File: config.mk
export PLATFORM = ihp-sg13g2
export DESIGN_NAME = manchester_xmit
export DESIGN_NICKNAME = d
export VERILOG_FILES = /design/src/rtl/mx_pkg.sv /design/src/rtl/mx_tick_gen.sv /design/src/rtl/manchester_xmit.sv
export SDC_FILE = /design/constraint.sdc
export NUM_CORES = 1
export LEC_CHECK = 0
export BUFFER_PORTS_ARGS = -buffer_cell sg13g2_buf_2
export CAP_MARGIN = 15
export CORE_MARGIN = 22
export CORE_UTILIZATION = 60
export CTS_CLUSTER_SIZE = 7
export DETAILED_ROUTE_END_ITERATION = 7
export HOLD_SLACK_MARGIN = 0.1
export PLACE_DENSITY_LB_ADDON = 0.08
export SYNTH_ARGS = -nofsm -noshare
export SYNTH_HDL_FRONTEND = slang
export SYNTH_HIERARCHICAL = 1
export SYNTH_SLANG_ARGS = --single-unit
File: constraint.sdc
create_clock -name clk -period 4.5 [get_ports clk]
set_input_delay 0.225 -clock clk [delete_from_list [all_inputs] [get_ports clk]]
set_output_delay 0.225 -clock clk [all_outputs]
set_load 0.05 [all_outputs]
File: src/rtl/mx_pkg.sv
`default_nettype none
// ============================================================================
// Module  : mx_pkg
// Purpose : Shared types and constants for the Manchester transmitter.
//           Provides the FSM state enum, the end-of-frame length in half-bit
//           periods, and the line-level encoding helper.
// Revision: 1.0 - initial release
// ============================================================================
package mx_pkg;

    typedef enum logic [1:0] {
        IDLE = 2'd0,
        SEND = 2'd1,
        EOF  = 2'd2
    } mx_state_t;

    // Length of the end-of-frame marker, in half-bit periods.
    localparam int EOF_HALF_BITS = 4;
    localparam int BITS_PER_BYTE = 8;

    // Manchester line level for one data bit: a 1 is sent low then high,
    // a 0 is sent high then low.
    function automatic logic mx_level(input logic bit_val, input logic second_half);
        return second_half ? bit_val : ~bit_val;
    endfunction

endpackage
`default_nettype wire

File: src/rtl/mx_tick_gen.sv
`default_nettype none
// ============================================================================
// Module  : mx_tick_gen
// Purpose : Half-bit timebase. Emits a single-cycle tick every HALF_BIT
//           enabled clocks; a synchronous clear restarts the period so that
//           a new frame begins exactly on a half-bit boundary.
// Ports   : clk  - clock
//           rst  - asynchronous active-high reset
//           clr  - synchronous counter clear (frame start)
//           en   - count enable
//           tick - one-cycle pulse on the last clock of each half-bit period
// Revision: 1.0 - initial release
// ============================================================================
module mx_tick_gen #(
    parameter int HALF_BIT = 8
) (
    input  logic clk,
    input  logic rst,
    input  logic clr,
    input  logic en,
    output logic tick
);

    localparam int            c_cw   = (HALF_BIT > 1) ? $clog2(HALF_BIT) : 1;
    localparam logic [c_cw-1:0] c_last = c_cw'(HALF_BIT - 1);

    logic [c_cw-1:0] r_cnt;

    always_ff @(posedge clk or posedge rst) begin
        if (rst) begin
            r_cnt <= '0;
        end else if (clr) begin
            r_cnt <= '0;
        end else if (en) begin
            r_cnt <= (r_cnt == c_last) ? '0 : r_cnt + 1'b1;
        end
    end

    assign tick = en && (r_cnt == c_last);

endmodule
`default_nettype wire

File: src/rtl/manchester_xmit.sv
`default_nettype none
// ============================================================================
// Module  : manchester_xmit
// Purpose : Byte-wide Manchester transmitter with a one-byte holding
//           register. Bytes are sent LSB first; back-to-back bytes follow
//           without a gap. Each frame ends with an EOF marker of
//           EOF_HALF_BITS half-bit periods of idle-high line with txen held.
// Ports   : clk   - clock, all state updates on the rising edge
//           rst   - asynchronous active-high reset
//           data  - byte offered by the transmit controller
//           valid - data is valid this cycle
//           rdy   - a byte can be accepted this cycle
//           txd   - Manchester line output (idle high), registered
//           txen  - frame in progress including EOF, registered
//           busy  - state is not IDLE
// Revision: 1.0 - initial release
// ============================================================================
module manchester_xmit
    import mx_pkg::*;
#(
    parameter int CLK_FREQ = 100_000_000,
    parameter int BIT_RATE = 50_000
) (
    input  logic       clk,
    input  logic       rst,
    input  logic [7:0] data,
    input  logic       valid,
    output logic       rdy,
    output logic       txd,
    output logic       txen,
    output logic       busy
);

    localparam int              HALF_BIT   = CLK_FREQ / (2 * BIT_RATE);
    localparam int              c_eof_cw   = $clog2(EOF_HALF_BITS);
    localparam logic [c_eof_cw-1:0] c_eof_last = c_eof_cw'(EOF_HALF_BITS - 1);
    localparam logic [2:0]      c_last_bit = 3'(BITS_PER_BYTE - 1);

    mx_state_t             r_state, w_state_d;
    logic [7:0]            r_shift, w_shift_d;
    logic [7:0]            r_hold,  w_hold_d;
    logic                  r_hold_full, w_hold_full_d;
    logic [2:0]            r_bit_cnt, w_bit_cnt_d;
    logic                  r_half, w_half_d;       // 0: first half, 1: second half
    logic [c_eof_cw-1:0]   r_eof_cnt, w_eof_cnt_d;
    logic                  r_txd, r_txen;

    logic                  w_tick;
    logic                  w_start;
    logic                  w_byte_end;
    logic                  w_accept;

    // ------------------------------------------------------------------
    // Half-bit timebase, restarted on the edge that starts a frame.
    // ------------------------------------------------------------------
    assign w_start = (r_state == IDLE) && valid;

    mx_tick_gen #(
        .HALF_BIT (HALF_BIT)
    ) u_tick_gen (
        .clk  (clk),
        .rst  (rst),
        .clr  (w_start),
        .en   (r_state != IDLE),
        .tick (w_tick)
    );

    assign w_accept   = valid && rdy;
    // Last clock of the second half of bit 7.
    assign w_byte_end = (r_state == SEND) && w_tick && r_half && (r_bit_cnt == c_last_bit);

    // ------------------------------------------------------------------
    // FSM: state register
    // ------------------------------------------------------------------
    always_ff @(posedge clk or posedge rst) begin
        if (rst) begin
            r_state <= IDLE;
        end else begin
            r_state <= w_state_d;
        end
    end

    // ------------------------------------------------------------------
    // FSM: next-state logic
    // ------------------------------------------------------------------
    always_comb begin
        w_state_d = r_state;
        case (r_state)
            IDLE: begin
                if (valid) begin
                    w_state_d = SEND;
                end
            end
            SEND: begin
                // A byte offered on the byte-end edge keeps the frame open.
                if (w_byte_end && !r_hold_full && !valid) begin
                    w_state_d = EOF;
                end
            end
            EOF: begin
                if (w_tick && (r_eof_cnt == c_eof_last)) begin
                    w_state_d = IDLE;
                end
            end
            default: w_state_d = IDLE;
        endcase
    end

    // ------------------------------------------------------------------
    // FSM: outputs
    // ------------------------------------------------------------------
    always_comb begin
        rdy  = 1'b0;
        busy = 1'b1;
        case (r_state)
            IDLE: begin
                rdy  = 1'b1;
                busy = 1'b0;
            end
            SEND:    rdy = !r_hold_full;
            EOF:     rdy = 1'b0;
            default: rdy = 1'b0;
        endcase
    end

    // ------------------------------------------------------------------
    // Datapath next-state: shifter, holding register, counters
    // ------------------------------------------------------------------
    always_comb begin
        w_shift_d     = r_shift;
        w_hold_d      = r_hold;
        w_hold_full_d = r_hold_full;
        w_bit_cnt_d   = r_bit_cnt;
        w_half_d      = r_half;
        w_eof_cnt_d   = '0;
        case (r_state)
            IDLE: begin
                w_bit_cnt_d = '0;
                w_half_d    = 1'b0;
                if (valid) begin
                    w_shift_d = data;
                end
            end
            SEND: begin
                // On the byte-end edge with an empty holding register the
                // byte goes straight into the shifter instead.
                if (w_accept && !w_byte_end) begin
                    w_hold_d      = data;
                    w_hold_full_d = 1'b1;
                end
                if (w_tick) begin
                    w_half_d = ~r_half;
                    if (r_half) begin
                        w_bit_cnt_d = r_bit_cnt + 3'd1;
                        if (r_bit_cnt == c_last_bit) begin
                            if (r_hold_full) begin
                                w_shift_d     = r_hold;
                                w_hold_full_d = 1'b0;
                            end else if (valid) begin
                                w_shift_d = data;
                            end
                        end else begin
                            w_shift_d = {1'b0, r_shift[7:1]};
                        end
                    end
                end
            end
            EOF: begin
                w_eof_cnt_d = w_tick ? r_eof_cnt + 1'b1 : r_eof_cnt;
            end
            default: ;
        endcase
    end

    // ------------------------------------------------------------------
    // Datapath registers. txd/txen are registered from the next-state
    // values so the line changes on the same edge as the state.
    // ------------------------------------------------------------------
    always_ff @(posedge clk or posedge rst) begin
        if (rst) begin
            r_shift     <= '0;
            r_hold      <= '0;
            r_hold_full <= 1'b0;
            r_bit_cnt   <= '0;
            r_half      <= 1'b0;
            r_eof_cnt   <= '0;
            r_txd       <= 1'b1;
            r_txen      <= 1'b0;
        end else begin
            r_shift     <= w_shift_d;
            r_hold      <= w_hold_d;
            r_hold_full <= w_hold_full_d;
            r_bit_cnt   <= w_bit_cnt_d;
            r_half      <= w_half_d;
            r_eof_cnt   <= w_eof_cnt_d;
            r_txd       <= (w_state_d == SEND) ? mx_level(w_shift_d[0], w_half_d) : 1'b1;
            r_txen      <= (w_state_d != IDLE);
        end
    end

    assign txd  = r_txd;
    assign txen = r_txen;

endmodule
`default_nettype wire

======== Word level (Yosys, flattened, before mapping) ========
Index checks and enable logic that the tools add are counted.
word-level totals
  register bits after elaboration ......... 37
  output and inout port bits .............. 4
cells by class
  bitwise operators ....................... 2
  eq/ne operators ......................... 9
  mux-type cells .......................... 29
  add/subtract/negate cells ............... 3
  reductions and logical operators ........ 20
operator list
  operator                                       number
  two-way mux 8 bit                              5
  two-way mux 10 bit                             3
  case mux 8 bit (2 select lines)                1
  adder 10 x 1 -> 10 bit, second input constant  1
  == test 10 bit, second input constant          1
  logical AND 1 bit                              10
  two-way mux 2 bit                              5
  two-way mux 1 bit                              9
  nonzero test 2 bit                             4
  two-way mux 3 bit                              2
  != test 2 bit, second input constant           3
  case mux 2 bit (3 select lines)                1
  case mux 3 bit (2 select lines)                1
  == test 2 x 1 -> 1 bit, second input constant  2
  == test 2 bit, second input constant           2
  case mux 1 bit (2 select lines)                2
  adder 3 x 1 -> 3 bit, second input constant    1
  == test 3 bit, second input constant           1
  logical NOT 1 bit                              3
  AND reduction 3 bit                            1
  adder 2 x 1 -> 2 bit, second input constant    1
  logical NOT 2 bit                              1
  inverter 1 bit                                 2
  AND reduction 2 bit                            1

======== Longest topological paths before layout ========
Gate-level depths: netlist (run 1).
  depth after elaboration ................. 12
  depth in mapped cells ................... 12
  gate-level depth less buffers ........... 10

======== By module ========
The synthesis (run 1) kept the hierarchy.
modules (own cells, without submodules)
  module           cells an instance  instances  sequential area each (µm²)  area each (µm²)
  manchester_xmit  169                1          1322.7                      2813.8
  mx_tick_gen      54                 1          489.9                       905.4

======== Worst setup path after synthesis (run 1) ========
No wires, ideal clock.
  path type ............................... register to register
  start point ............................. register r_state[0]
  end point ............................... register r_txd, in the netlist txd
  library setup time ...................... 0.123 ns
  data required time ...................... 4.377 ns
  clock period less this slack ............ 1.923 ns
  cell stages (with the launch flop) ...... 13
  arrival ................................. 1.800 ns
  path slack .............................. 2.577 ns
  path buffers ............................ 2
  path through ............................ dfrbpq_1 buf_16 nor2_2 inv_1 nand4_1 or2_1 nor2_1 and2_1 and2_1 buf_8 nand3_1 a21oi_1 nor3_2
on the way
  word-level cells in the longest chain between the ends .. 11
  elaborated cells on any way between the ends .. 23
  those cells by class .................... eq/ne (3); mux (10); bitwise (1); reduce/logical (9)
RTL lines
  item                             RTL line                text
  from (decl)                      manchester_xmit.sv:39   mx_state_t r_state, w_state_d;
  from (signal assigned)           manchester_xmit.sv:79   r_state <= w_state_d;
  nonzero test 2 bit *             manchester_xmit.sv:64   .en (r_state != IDLE),
  logical AND 1 bit *              mx_tick_gen.sv:39       assign tick = en && (r_cnt == c_last);
  via w_tick                       manchester_xmit.sv:48   logic w_tick;
  logical AND 1 bit (3 in series)  manchester_xmit.sv:70   assign w_byte_end = (r_state == SEND) && w_tick && r_half && (r_bit_cnt == c_last_bit);
  logical AND 1 bit (2 in series)  manchester_xmit.sv:96   if (w_byte_end && !r_hold_full && !valid) begin
  two-way mux 2 bit                manchester_xmit.sv:96
  case mux 2 bit (3 select lines)  manchester_xmit.sv:88   case (r_state)
  == test 2 x 1 -> 1 bit           manchester_xmit.sv:196  r_txd <= (w_state_d == SEND) ? mx_level(w_shift_d[0], w_half_d) : 1'b1;
  two-way mux 1 bit *              manchester_xmit.sv:196
  to (signal assigned)             manchester_xmit.sv:196
  to (decl)                        manchester_xmit.sv:46   logic r_txd, r_txen;
The timed path passes the listed nets; every way through them passes the cells marked *. The select of a mux whose other input is x is not followed.
A chain may end at the register's enable or synchronous reset.

======== Final worst setup path (run 1) ========
  start point ............................. register r_state[0]
  end point ............................... register r_hold[3]
on the way
  word-level cells in the longest chain between the ends .. 8
  elaborated cells on any way between the ends .. 12
  those cells by class .................... eq/ne (1); mux (1); reduce/logical (10)
RTL lines
  item                                  RTL line                text
  nonzero test 2 bit                    manchester_xmit.sv:64
  logical AND 1 bit                     mx_tick_gen.sv:39
  via w_tick                            manchester_xmit.sv:48
  logical AND 1 bit (3 in series)       manchester_xmit.sv:70
  logical NOT 1 bit                     manchester_xmit.sv:147  if (w_accept && !w_byte_end) begin
  logical AND 1 bit                     manchester_xmit.sv:147
  AND reduction 2 bit (no source line)  -
  to (signal assigned)                  manchester_xmit.sv:191  r_hold <= w_hold_d;
  to (decl)                             manchester_xmit.sv:41   logic [7:0] r_hold, w_hold_d;
The timed path passes the listed nets, and every way through them passes these cells.

==> run_results.csv, run 1 <==
group,metric,value,unit
sta,drv_fanout,0,
routing,dr_wl_metal4,198,microns
routing,post-route-drc-count,0,
clocking,post_cts_resized,0,
clocking,post-cts-setup-buffer-count,0,
die,initial_utilization,62.9,%
place,port_buffers,14,
final_layout,finalNetCount,263,
routing,ant_nets,0,
critical_path,critical_path_required,4.60,ns
critical_path,rr_worst_depth,8,
clocking,root_buffer_cell,"sg13g2_buf_4",
clocking,cts-buffers-inserted,9,
job,max_cap_viol_count,0,
die,die_w,123,microns
routing,metal3_length,2.57,mm
sta,max_slew_headroom_at_the_worst_pin,75.8,%
critical_path,path_cells,"nor2_2 > inv_1 > nand4_1 > or2_1 > nor2_1 > nand2_1 > o21ai_1 > mux2_1",
final_layout,layout-drive-gt1-share,10.3,%
die,core_region_area,5910,sq um
die,io-pin-count,15,
routing,postRouteWirelength,5.89,mm
worst_hold_path,holdCritPathClass,"in -> reg",
logic_synthesis,synth-seq-area-share,48.7,%
worst_hold_path,min_from,"data[4]",
logic_synthesis,ys_ff_latch,37,
sta,timing_worst_slew_pin_value,0.607,ns
power,irDropWorstVdd,1180,uV
sta,number_of_hold_violations_in_the_final_report,0,
routing,detail_route.vias_per_cell,6.38,
routing,count_of_vias_placed_by_the_detailed_router,1614,
place,routabilityCongestion,0.477,
clocking,cts_sink_cnt,37,
worst_hold_path,timing.hold.worst_endpoint,"r_hold[4]",
logic_synthesis,synth.net_count,234,
final_layout,postLayoutCoreUtil,66.3,%
logic_synthesis,ys.warnings.count,4,
logic_synthesis,synthCells,223,
logic_synthesis,synth_top_cells_by_count,"sg13g2_dfrbpq_1 (37), sg13g2_nor2_1 (22), sg13g2_o21ai_1 (22), sg13g2_a21oi_1 (20), sg13g2_nand2_1 (17)",
clocking,cts.path.max_buffers,2,
critical_path,cpMaxStageDelayCell,"sg13g2_o21ai_1",
clocking,cts.hold.buffers_added,0,
critical_path,crit_path_capture_type,"flop",
critical_path,regToRegSetupSlack,2.27,ns
sta,skew,0.00682,ns
sta,finalWorstSetupSlack,2.27,ns
global_route,grt_first_pass_wirelength,9.74,mm
sta,timing.final.setup_violations,0,
critical_path,critical_path.top_delay_family,"simple AND/OR/NAND/NOR gates",
logic_synthesis,syn-cell-area,3720,sq um
logic_synthesis,yosys_most_used_dff,"sg13g2_dfrbpq_1",
global_route,grt_max_degree,9,
final_layout,insertedDiodeCount,0,
logic_synthesis,synthDistinctLibCells,31,
critical_path,critPathLaunchType,"flop",
die,core.rowCount,20,
logic_synthesis,ys_top_cells_by_area,"sg13g2_dfrbpq_1 (49%), sg13g2_mux2_1 (6.8%), sg13g2_o21ai_1 (5.4%)",
critical_path,critical_path_buf_inv_count,1,
critical_path,critPathMaxStageDelay,0.51,ns
clocking,cts_htree_levels,3,
die,die_area,15100,sq um
global_route,globalRouteTotalUtil,5.73,%
power,p_per_area,205,nW/um^2
final_layout,synthToLayoutAreaGrowth,5.46,%
logic_synthesis,syn_area_per_cell,16.7,sq um
clocking,path_clk_slew,0.04,ns
logic_synthesis,synthDominantAreaCellType,"sg13g2_dfrbpq_1",
logic_synthesis,yosys.area.top_type_share,48.7,%
critical_path,arrival,2.33,ns
sta,final.setup.tns,0,ns
routing,wire_per_inst,23.3,microns
routing,wl_metal2,3.12,mm
sta,setup_repair_after_global_routing_missed_its_margin,"no",
die,num_tap_cells,0,
worst_hold_path,worstHoldPathCells,2,
critical_path,critical_path.reg2reg.endpoint,"r_hold[3]",
place,dp_worst_setup_slack,2.30,ns
place,place_hpwl,4.54,mm
global_route,antenna_found_initial,0,
critical_path,worst_r2r_startpoint,"r_state[0]",
clocking,tritoncts,"built",
critical_path,path_class,"reg -> reg",
critical_path,crit_path_max_fanout,8,
power,leakagePower,142,nW
routing,drt_iter0_markers,77,
status,run_status,"completed",
global_route,number_of_global_route_vias_before_repair,1576,
sta,fmax,0.448,GHz
global_route,global_route.overflow_total,0,
routing,firstDrtPassIters,4,
sta,final.period_utilization,49.5,%
logic_synthesis,yosysMostFrequentCell,"sg13g2_dfrbpq_1",
clocking,worstSkewPairLatency,0.23,ns
sta,timing_max_transition_violations_final,0,
die,floorplan.die.height,123,microns
sta,final_period_minus_worst_setup_slack,2.23,ns
[layout make-up]
class,instances,area [sq um]
Fill cell,298,1990
Clock buffer,9,131
Sequential cell,37,1810
Multi-Input combinational cell,162,1660
Inverter,14,76.2
Timing Repair Buffer,28,229
Clock inverter,3,16.3
[per-layer routing]
metal / track usage, % / up-vias / part of all wire, %
Metal2: 14.8 / 721 / 53
Metal5: 0 / - / 0.068
Metal3: 8.89 / 40 / 44
Metal1: - / 850 / -
Metal4: 0 / 3 / 3.4
[cells by family after synthesis]
| family | after synthesis | share of synthesized area, % |
|---|---|---|
| mux | 14 | 6.83 |
| xor+xnor | 11 | 4.29 |
| simple gates | 83 | 19.4 |
| buf+inv | 24 | 6.68 |
| flops | 37 | 48.7 |
| compound gates | 54 | 14.0 |
[flip-flops by register name (all words and copies together) (netlist names)]
signal and count:
r_bit_cnt 3, r_eof_cnt 2, r_half 1, r_hold 8, r_hold_full 1, r_shift 8, r_state 2, txd 1
txen 1, u_tick_gen/r_cnt 10
[worst max-delay path by stage]
| stage | end | start | cells after the start |
|---|---|---|---|
| global placement | r_hold[6] | r_state[0] | 8 |
| floorplan | txd | r_state[0] | 12 |
| global route | r_hold[3] | r_state[0] | 8 |
| detailed placement | r_hold[3] | r_state[0] | 8 |
| CTS | r_hold[3] | r_state[0] | 8 |
| finish | r_hold[3] | r_state[0] | 8 |
[stage by stage]
stage	hold WS (ns)	total power, W	instances	area (sq um)
3_3_place_gp	0.309	0.000656	241	3780
6_report	0.200	0.000805	253	3920
2_1_floorplan	0.283	0.000633	223	3720
4_1_cts	0.188	0.000810	253	3920
5_1_grt	0.176	0.000846	253	3920
3_5_place_dp	0.310	0.000662	241	3780
[placed cells by master (no fill, tap or decap), types with 4 or more instances in the layout]
master and n:
sg13g2_dfrbpq_1 37, sg13g2_o21ai_1 22, sg13g2_nor2_1 22, sg13g2_a21oi_1 20
sg13g2_inv_1 17, sg13g2_nand2_1 17, sg13g2_mux2_1 14, sg13g2_buf_2 14
sg13g2_buf_1 14, sg13g2_and2_1 12, sg13g2_buf_4 9, sg13g2_nand3_1 8
sg13g2_a22oi_1 8, sg13g2_xnor2_1 8, sg13g2_nor2b_1 4
[power breakdown]
part	internal, W	total [W]	switching (W)
clock	0.0000751	0.000148	0.0000727
combinational	0.0000487	0.000106	0.0000568
sequential	0.000520	0.000552	0.0000324
total	0.000643	0.000805	0.000162
Power figures use the tool's default switching activity.
==> run 2, diff against run 1 <==
clock period = 2.2 ns   (was 4.5 ns; I/O delays follow)
==> run_results.csv, run 2 (synthesis gave the netlist of run 1 again) <==
group,metric,value,unit
worst_hold_path,min_from,"data[5]",
power,leakagePower,137,nW
clocking,path_clk_slew,0.04,ns
clocking,cts_sink_cnt,37,
routing,wl_metal2,3.40,mm
global_route,grt_max_degree,9,
routing,ant_nets,0,
die,floorplan.die.height,123,microns
critical_path,critPathMaxStageDelay,0.27,ns
routing,count_of_vias_placed_by_the_detailed_router,1665,
sta,fmax,0.493,GHz
final_layout,register_with_the_highest_flop_count,"u_tick_gen/r_cnt",
routing,drt_iter0_markers,123,
sta,final.setup.tns,0,ns
global_route,gr-usage-metal4,0,%
die,core.rowCount,20,
place,routabilityCongestion,0.478,
final_layout,biggestRegsByFlops,"u_tick_gen/r_cnt (10), r_hold (8), r_shift (8)",
routing,wire_per_inst,23.6,microns
routing,metal3_length,2.59,mm
critical_path,arrival,2.13,ns
die,num_tap_cells,0,
die,die_area,15100,sq um
global_route,globalRouteTotalUtil,5.60,%
critical_path,worst_r2r_startpoint,"r_state[0]",
clocking,post-cts-setup-buffer-count,0,
final_layout,seqCellArea,1810,sq um
global_route,number_of_global_route_vias_before_repair,1648,
final_layout,final_layout_fill_cell_count,301,
global_route,globalRoutemetal3Util,8.35,%
critical_path,cpMaxStageDelayCell,"sg13g2_dfrbpq_1",
place,place_hpwl,4.61,mm
die,io-pin-count,15,
clocking,tritoncts,"built",
sta,max_slew_headroom_at_the_worst_pin,87.7,%
die,core_region_area,5910,sq um
global_route,grt_first_pass_wirelength,9.72,mm
sta,timing.final.setup_violations,0,
sta,drv_fanout,0,
critical_path,crit_path_max_fanout,8,
global_route,busiest_layer,"Metal2",
routing,firstDrtPassIters,4,
power,total_power,0.00167,W
critical_path,crit_top_cell,"sg13g2_nor2_2",
final_layout,mostFrequentLayoutCell,"sg13g2_dfrbpq_1",
final_layout,insertedDiodeCount,0,
routing,dr_wl_metal4,144,microns
critical_path,critical_path_required,2.30,ns
sta,timing_worst_slew_pin_value,0.308,ns
critical_path,path_class,"reg -> reg",
critical_path,critical_path.startpoint,"r_state[0]",
die,initial_utilization,62.9,%
worst_hold_path,holdCritPathClass,"in -> reg",
sta,final.period_utilization,92.2,%
sta,final_period_minus_worst_setup_slack,2.03,ns
clocking,cts_htree_levels,3,
power,irDropWorstVdd,3020,uV
final_layout,mostFrequentLayoutCells,"sg13g2_dfrbpq_1 (37), sg13g2_o21ai_1 (22), sg13g2_nor2_1 (21), sg13g2_a21oi_1 (19)",
clocking,root_buffer_cell,"sg13g2_buf_4",
critical_path,crit_path_capture_type,"flop",
final_layout,synthToLayoutAreaGrowth,8.54,%
status,run_status,"completed",
final_layout,number_of_flip_flops_under_the_largest_register_name,10,
routing,post-route-drc-count,0,
clocking,worstSkewPairLatency,0.22,ns
final_layout,layout-drive-gt1-share,10.8,%
die,die_w,123,microns
clocking,cts.path.max_buffers,2,
place,port_buffers,14,
sta,number_of_hold_violations_in_the_final_report,0,
final_layout,finalNetCount,270,
power,p_per_area,412,nW/um^2
global_route,global_route.overflow_total,0,
clocking,cts-buffers-inserted,9,
sta,timing_max_transition_violations_final,0,
sta,skew,0.00743,ns
global_route,antenna_found_initial,0,
routing,postRouteWirelength,6.14,mm
global_route,gr-usage-metal2,14.9,%
job,max_cap_viol_count,0,
routing,detail_route.vias_per_cell,6.40,
critical_path,path_cells,"nor2_2 > inv_1 > nand4_1 > or2_1 > nor2_2 > nand2_1 > o21ai_1 > buf_1 > mux2_1",
final_layout,multi_input_area,1670,sq um
critical_path,critPathLaunchType,"flop",
sta,setup_repair_after_global_routing_missed_its_margin,"no",
run 2: cell count changes in the layout (fill, tap and decap cells not counted), sizes merged:
cell         change
dlygate4sd3      +6
buf              +1
run 2: area by class of cell:
type	count	share of cell area, %
sequential	37	44.9
multi-input combinational	162	41.3
timing repair buffer	35	8.27
clock buffer	9	3.24
inverter	14	1.89
clock inverter	3	0.404
run 2: final timing paths:
check                                      end  slack [ns]  cells after the start
setup reg to reg                     r_hold[5]        0.17                      9
max in group asynchronous            r_hold[0]        1.65                      3
hold reg to reg                     r_shift[6]        0.32                      2
min in group asynchronous  u_tick_gen/r_cnt[5]        0.19                      2
setup / recovery                     r_hold[5]        0.17                      9
hold / removal                       r_hold[5]        0.11                      2
run 2: per-layer routing:
layer / vias to the layer above / share of wire (%)
Metal1: 866 / -
Metal2: 767 / 55
Metal3: 32 / 42
Metal4: 0 / 2.3
Metal5: - / 0
run 2: worst max-delay path, delay by kind of cell (launching register included):
kind | cells | cell delay (ns)
AND/OR/NAND/NOR | 5 | 0.89
buffers and inverters | 2 | 0.40
flip-flops | 1 | 0.27
multiplexers | 1 | 0.22
AO/OA/AOI/OAI | 1 | 0.12
run 2: power by group:
| group | internal (W) | total (W) | switching [W] |
|---|---|---|---|
| clock | 0.000154 | 0.000309 | 0.000155 |
| combinational | 0.000106 | 0.000232 | 0.000126 |
| sequential | 0.00106 | 0.00112 | 0.0000616 |
run 2: repair_timing:
action,CTS,global route
endpoints found under the hold margin,6,0
endpoints found under the setup margin,0,14
gates resized for setup,0,2
hold buffers,6,0
run 2: through the flow:
| stage | util [%] | area, sq um | worst slack (ns) | hold slack [ns] | cells |
|---|---|---|---|---|---|
| after floorplan | - | 3720 | 0.277 | 0.241 | 223 |
| after global placement | 64.0 | 3780 | 0.278 | 0.304 | 242 |
| after detailed placement | 64.0 | 3780 | 0.0885 | 0.308 | 242 |
| after CTS | 68.1 | 4030 | 0.0524 | 0.104 | 260 |
| after global routing | 68.3 | 4040 | 0.0658 | 0.100 | 260 |
| final | 68.3 | 4040 | 0.171 | 0.112 | 260 |
==> run 3, diff against run 2 <==
MAX_ROUTING_LAYER = Metal4   (was unset)
==> run_results.csv, run 3 (synthesis gave the netlist of run 1 again) <==
group,metric,value,unit
final_layout,synthToLayoutAreaGrowth,8.54,%
critical_path,cpMaxStageDelayCell,"sg13g2_dfrbpq_1",
critical_path,path_cells,"nor2_2 > inv_1 > nand4_1 > or2_1 > nor2_2 > nand2_1 > o21ai_1 > buf_1 > mux2_1",
clocking,cts_htree_levels,3,
place,port_buffers,14,
final_layout,seqCellArea,1810,sq um
global_route,globalRouteTotalUtil,7.79,%
sta,number_of_hold_violations_in_the_final_report,0,
routing,wire_per_inst,23.6,microns
die,io-pin-count,15,
global_route,number_of_global_route_vias_before_repair,1650,
sta,fmax,0.494,GHz
sta,final.setup.tns,0,ns
final_layout,mostFrequentLayoutCells,"sg13g2_dfrbpq_1 (37), sg13g2_o21ai_1 (22), sg13g2_nor2_1 (21), sg13g2_a21oi_1 (19)",
critical_path,crit_top_cell,"sg13g2_nor2_2",
sta,final.period_utilization,92.0,%
place,routabilityCongestion,0.587,
clocking,cts-buffers-inserted,9,
power,irDropWorstVdd,3020,uV
routing,postRouteWirelength,6.12,mm
clocking,root_buffer_cell,"sg13g2_buf_4",
global_route,grt_first_pass_wirelength,9.73,mm
clocking,cts_sink_cnt,37,
sta,timing.final.setup_violations,0,
global_route,grt_max_degree,9,
global_route,antenna_found_initial,0,
die,num_tap_cells,0,
die,core.rowCount,20,
final_layout,layout-drive-gt1-share,10.8,%
critical_path,crit_path_max_fanout,8,
power,leakagePower,137,nW
sta,timing_max_transition_violations_final,0,
routing,count_of_vias_placed_by_the_detailed_router,1703,
critical_path,critPathMaxStageDelay,0.27,ns
final_layout,insertedDiodeCount,0,
die,floorplan.die.height,123,microns
sta,skew,0.00663,ns
final_layout,multi_input_area,1670,sq um
sta,final_period_minus_worst_setup_slack,2.02,ns
critical_path,crit_path_capture_type,"flop",
sta,timing_worst_slew_pin_value,0.315,ns
clocking,path_clk_slew,0.04,ns
clocking,tritoncts,"built",
die,die_w,123,microns
power,p_per_area,412,nW/um^2
global_route,global_route.overflow_total,0,
final_layout,register_with_the_highest_flop_count,"u_tick_gen/r_cnt",
final_layout,finalNetCount,270,
routing,post-route-drc-count,0,
routing,ant_nets,0,
place,place_hpwl,4.61,mm
sta,setup_repair_after_global_routing_missed_its_margin,"no",
sta,drv_fanout,0,
final_layout,number_of_flip_flops_under_the_largest_register_name,10,
final_layout,mostFrequentLayoutCell,"sg13g2_dfrbpq_1",
worst_hold_path,holdCritPathClass,"in -> reg",
critical_path,path_class,"reg -> reg",
critical_path,arrival,2.13,ns
clocking,worstSkewPairLatency,0.22,ns
status,run_status,"completed",
power,total_power,0.00166,W
routing,firstDrtPassIters,4,
job,max_cap_viol_count,0,
die,core_region_area,5910,sq um
die,initial_utilization,62.9,%
clocking,cts.path.max_buffers,2,
routing,detail_route.vias_per_cell,6.55,
die,die_area,15100,sq um
critical_path,critPathLaunchType,"flop",
routing,drt_iter0_markers,132,
clocking,post-cts-setup-buffer-count,0,
critical_path,critical_path_required,2.30,ns
final_layout,biggestRegsByFlops,"u_tick_gen/r_cnt (10), r_hold (8), r_shift (8)",
final_layout,final_layout_fill_cell_count,301,
sta,max_slew_headroom_at_the_worst_pin,87.4,%
## run 3: cell counts in the layout (fill, tap and decap cells not counted)
No cell type changed its count.
## run 3: area by class of cell
cell class / instances / share of cell area [%]
clock buffer: 9 / 3.24
clock inverter: 3 / 0.404
inverter: 14 / 1.89
multi-input combinational: 162 / 41.3
sequential: 37 / 44.9
timing repair buffer: 35 / 8.27
## run 3: routing by layer
metal | vias to the layer above | GRT usage (%) | wire length (microns)
Metal1 | 869 | - | -
Metal2 | 795 | 14.9 | 3320
Metal3 | 39 | 8.33 | 2620
Metal4 | 0 | 0 | 178
Metal5 | - | - | 0
## run 3: timing repair
action,CTS,global route
resized for setup,0,2
hold buffers,6,0
endpoints found under the hold margin,6,0
setup endpoints to repair,0,14
## run 3: worst paths after layout
path                            cells past startpoint  slack [ns]        from                   to
worst max register to register                      9        0.18  r_state[0]            r_hold[5]
worst min register to register                      1        0.32   r_hold[2]            r_hold[2]
worst max-delay path                                9        0.18  r_state[0]            r_hold[5]
min in group asynchronous                           2        0.18         rst  u_tick_gen/r_cnt[5]
worst min-delay path                                2        0.11     data[5]            r_hold[5]
max in group asynchronous                           3        1.65         rst            r_hold[0]
## run 3: critical path: cells and delay by family (launching register included)
kind	cells	cell delay, ns
and+or+nand+nor	5	0.89
muxes	1	0.22
DFF	1	0.27
buffers and inverters	2	0.40
AOI/OAI and AO/OA	1	0.12
## run 3: stage by stage
stage	area [sq um]	instances	worst slack [ns]	util, %	hold WS, ns
CTS	4030	260	0.0524	68.1	0.104
floorplan	3720	223	0.277	-	0.241
detailed placement	3780	242	0.0885	64.0	0.308
global placement	3780	242	0.278	64.0	0.304
finish	4040	260	0.177	68.3	0.110
global route	4040	260	0.0618	68.3	0.101
## run 3: power breakdown
part	total, W	internal [W]	switching, W
Clock	0.000309	0.000154	0.000155
Combinational	0.000231	0.000106	0.000126
Sequential	0.00112	0.00106	0.0000619
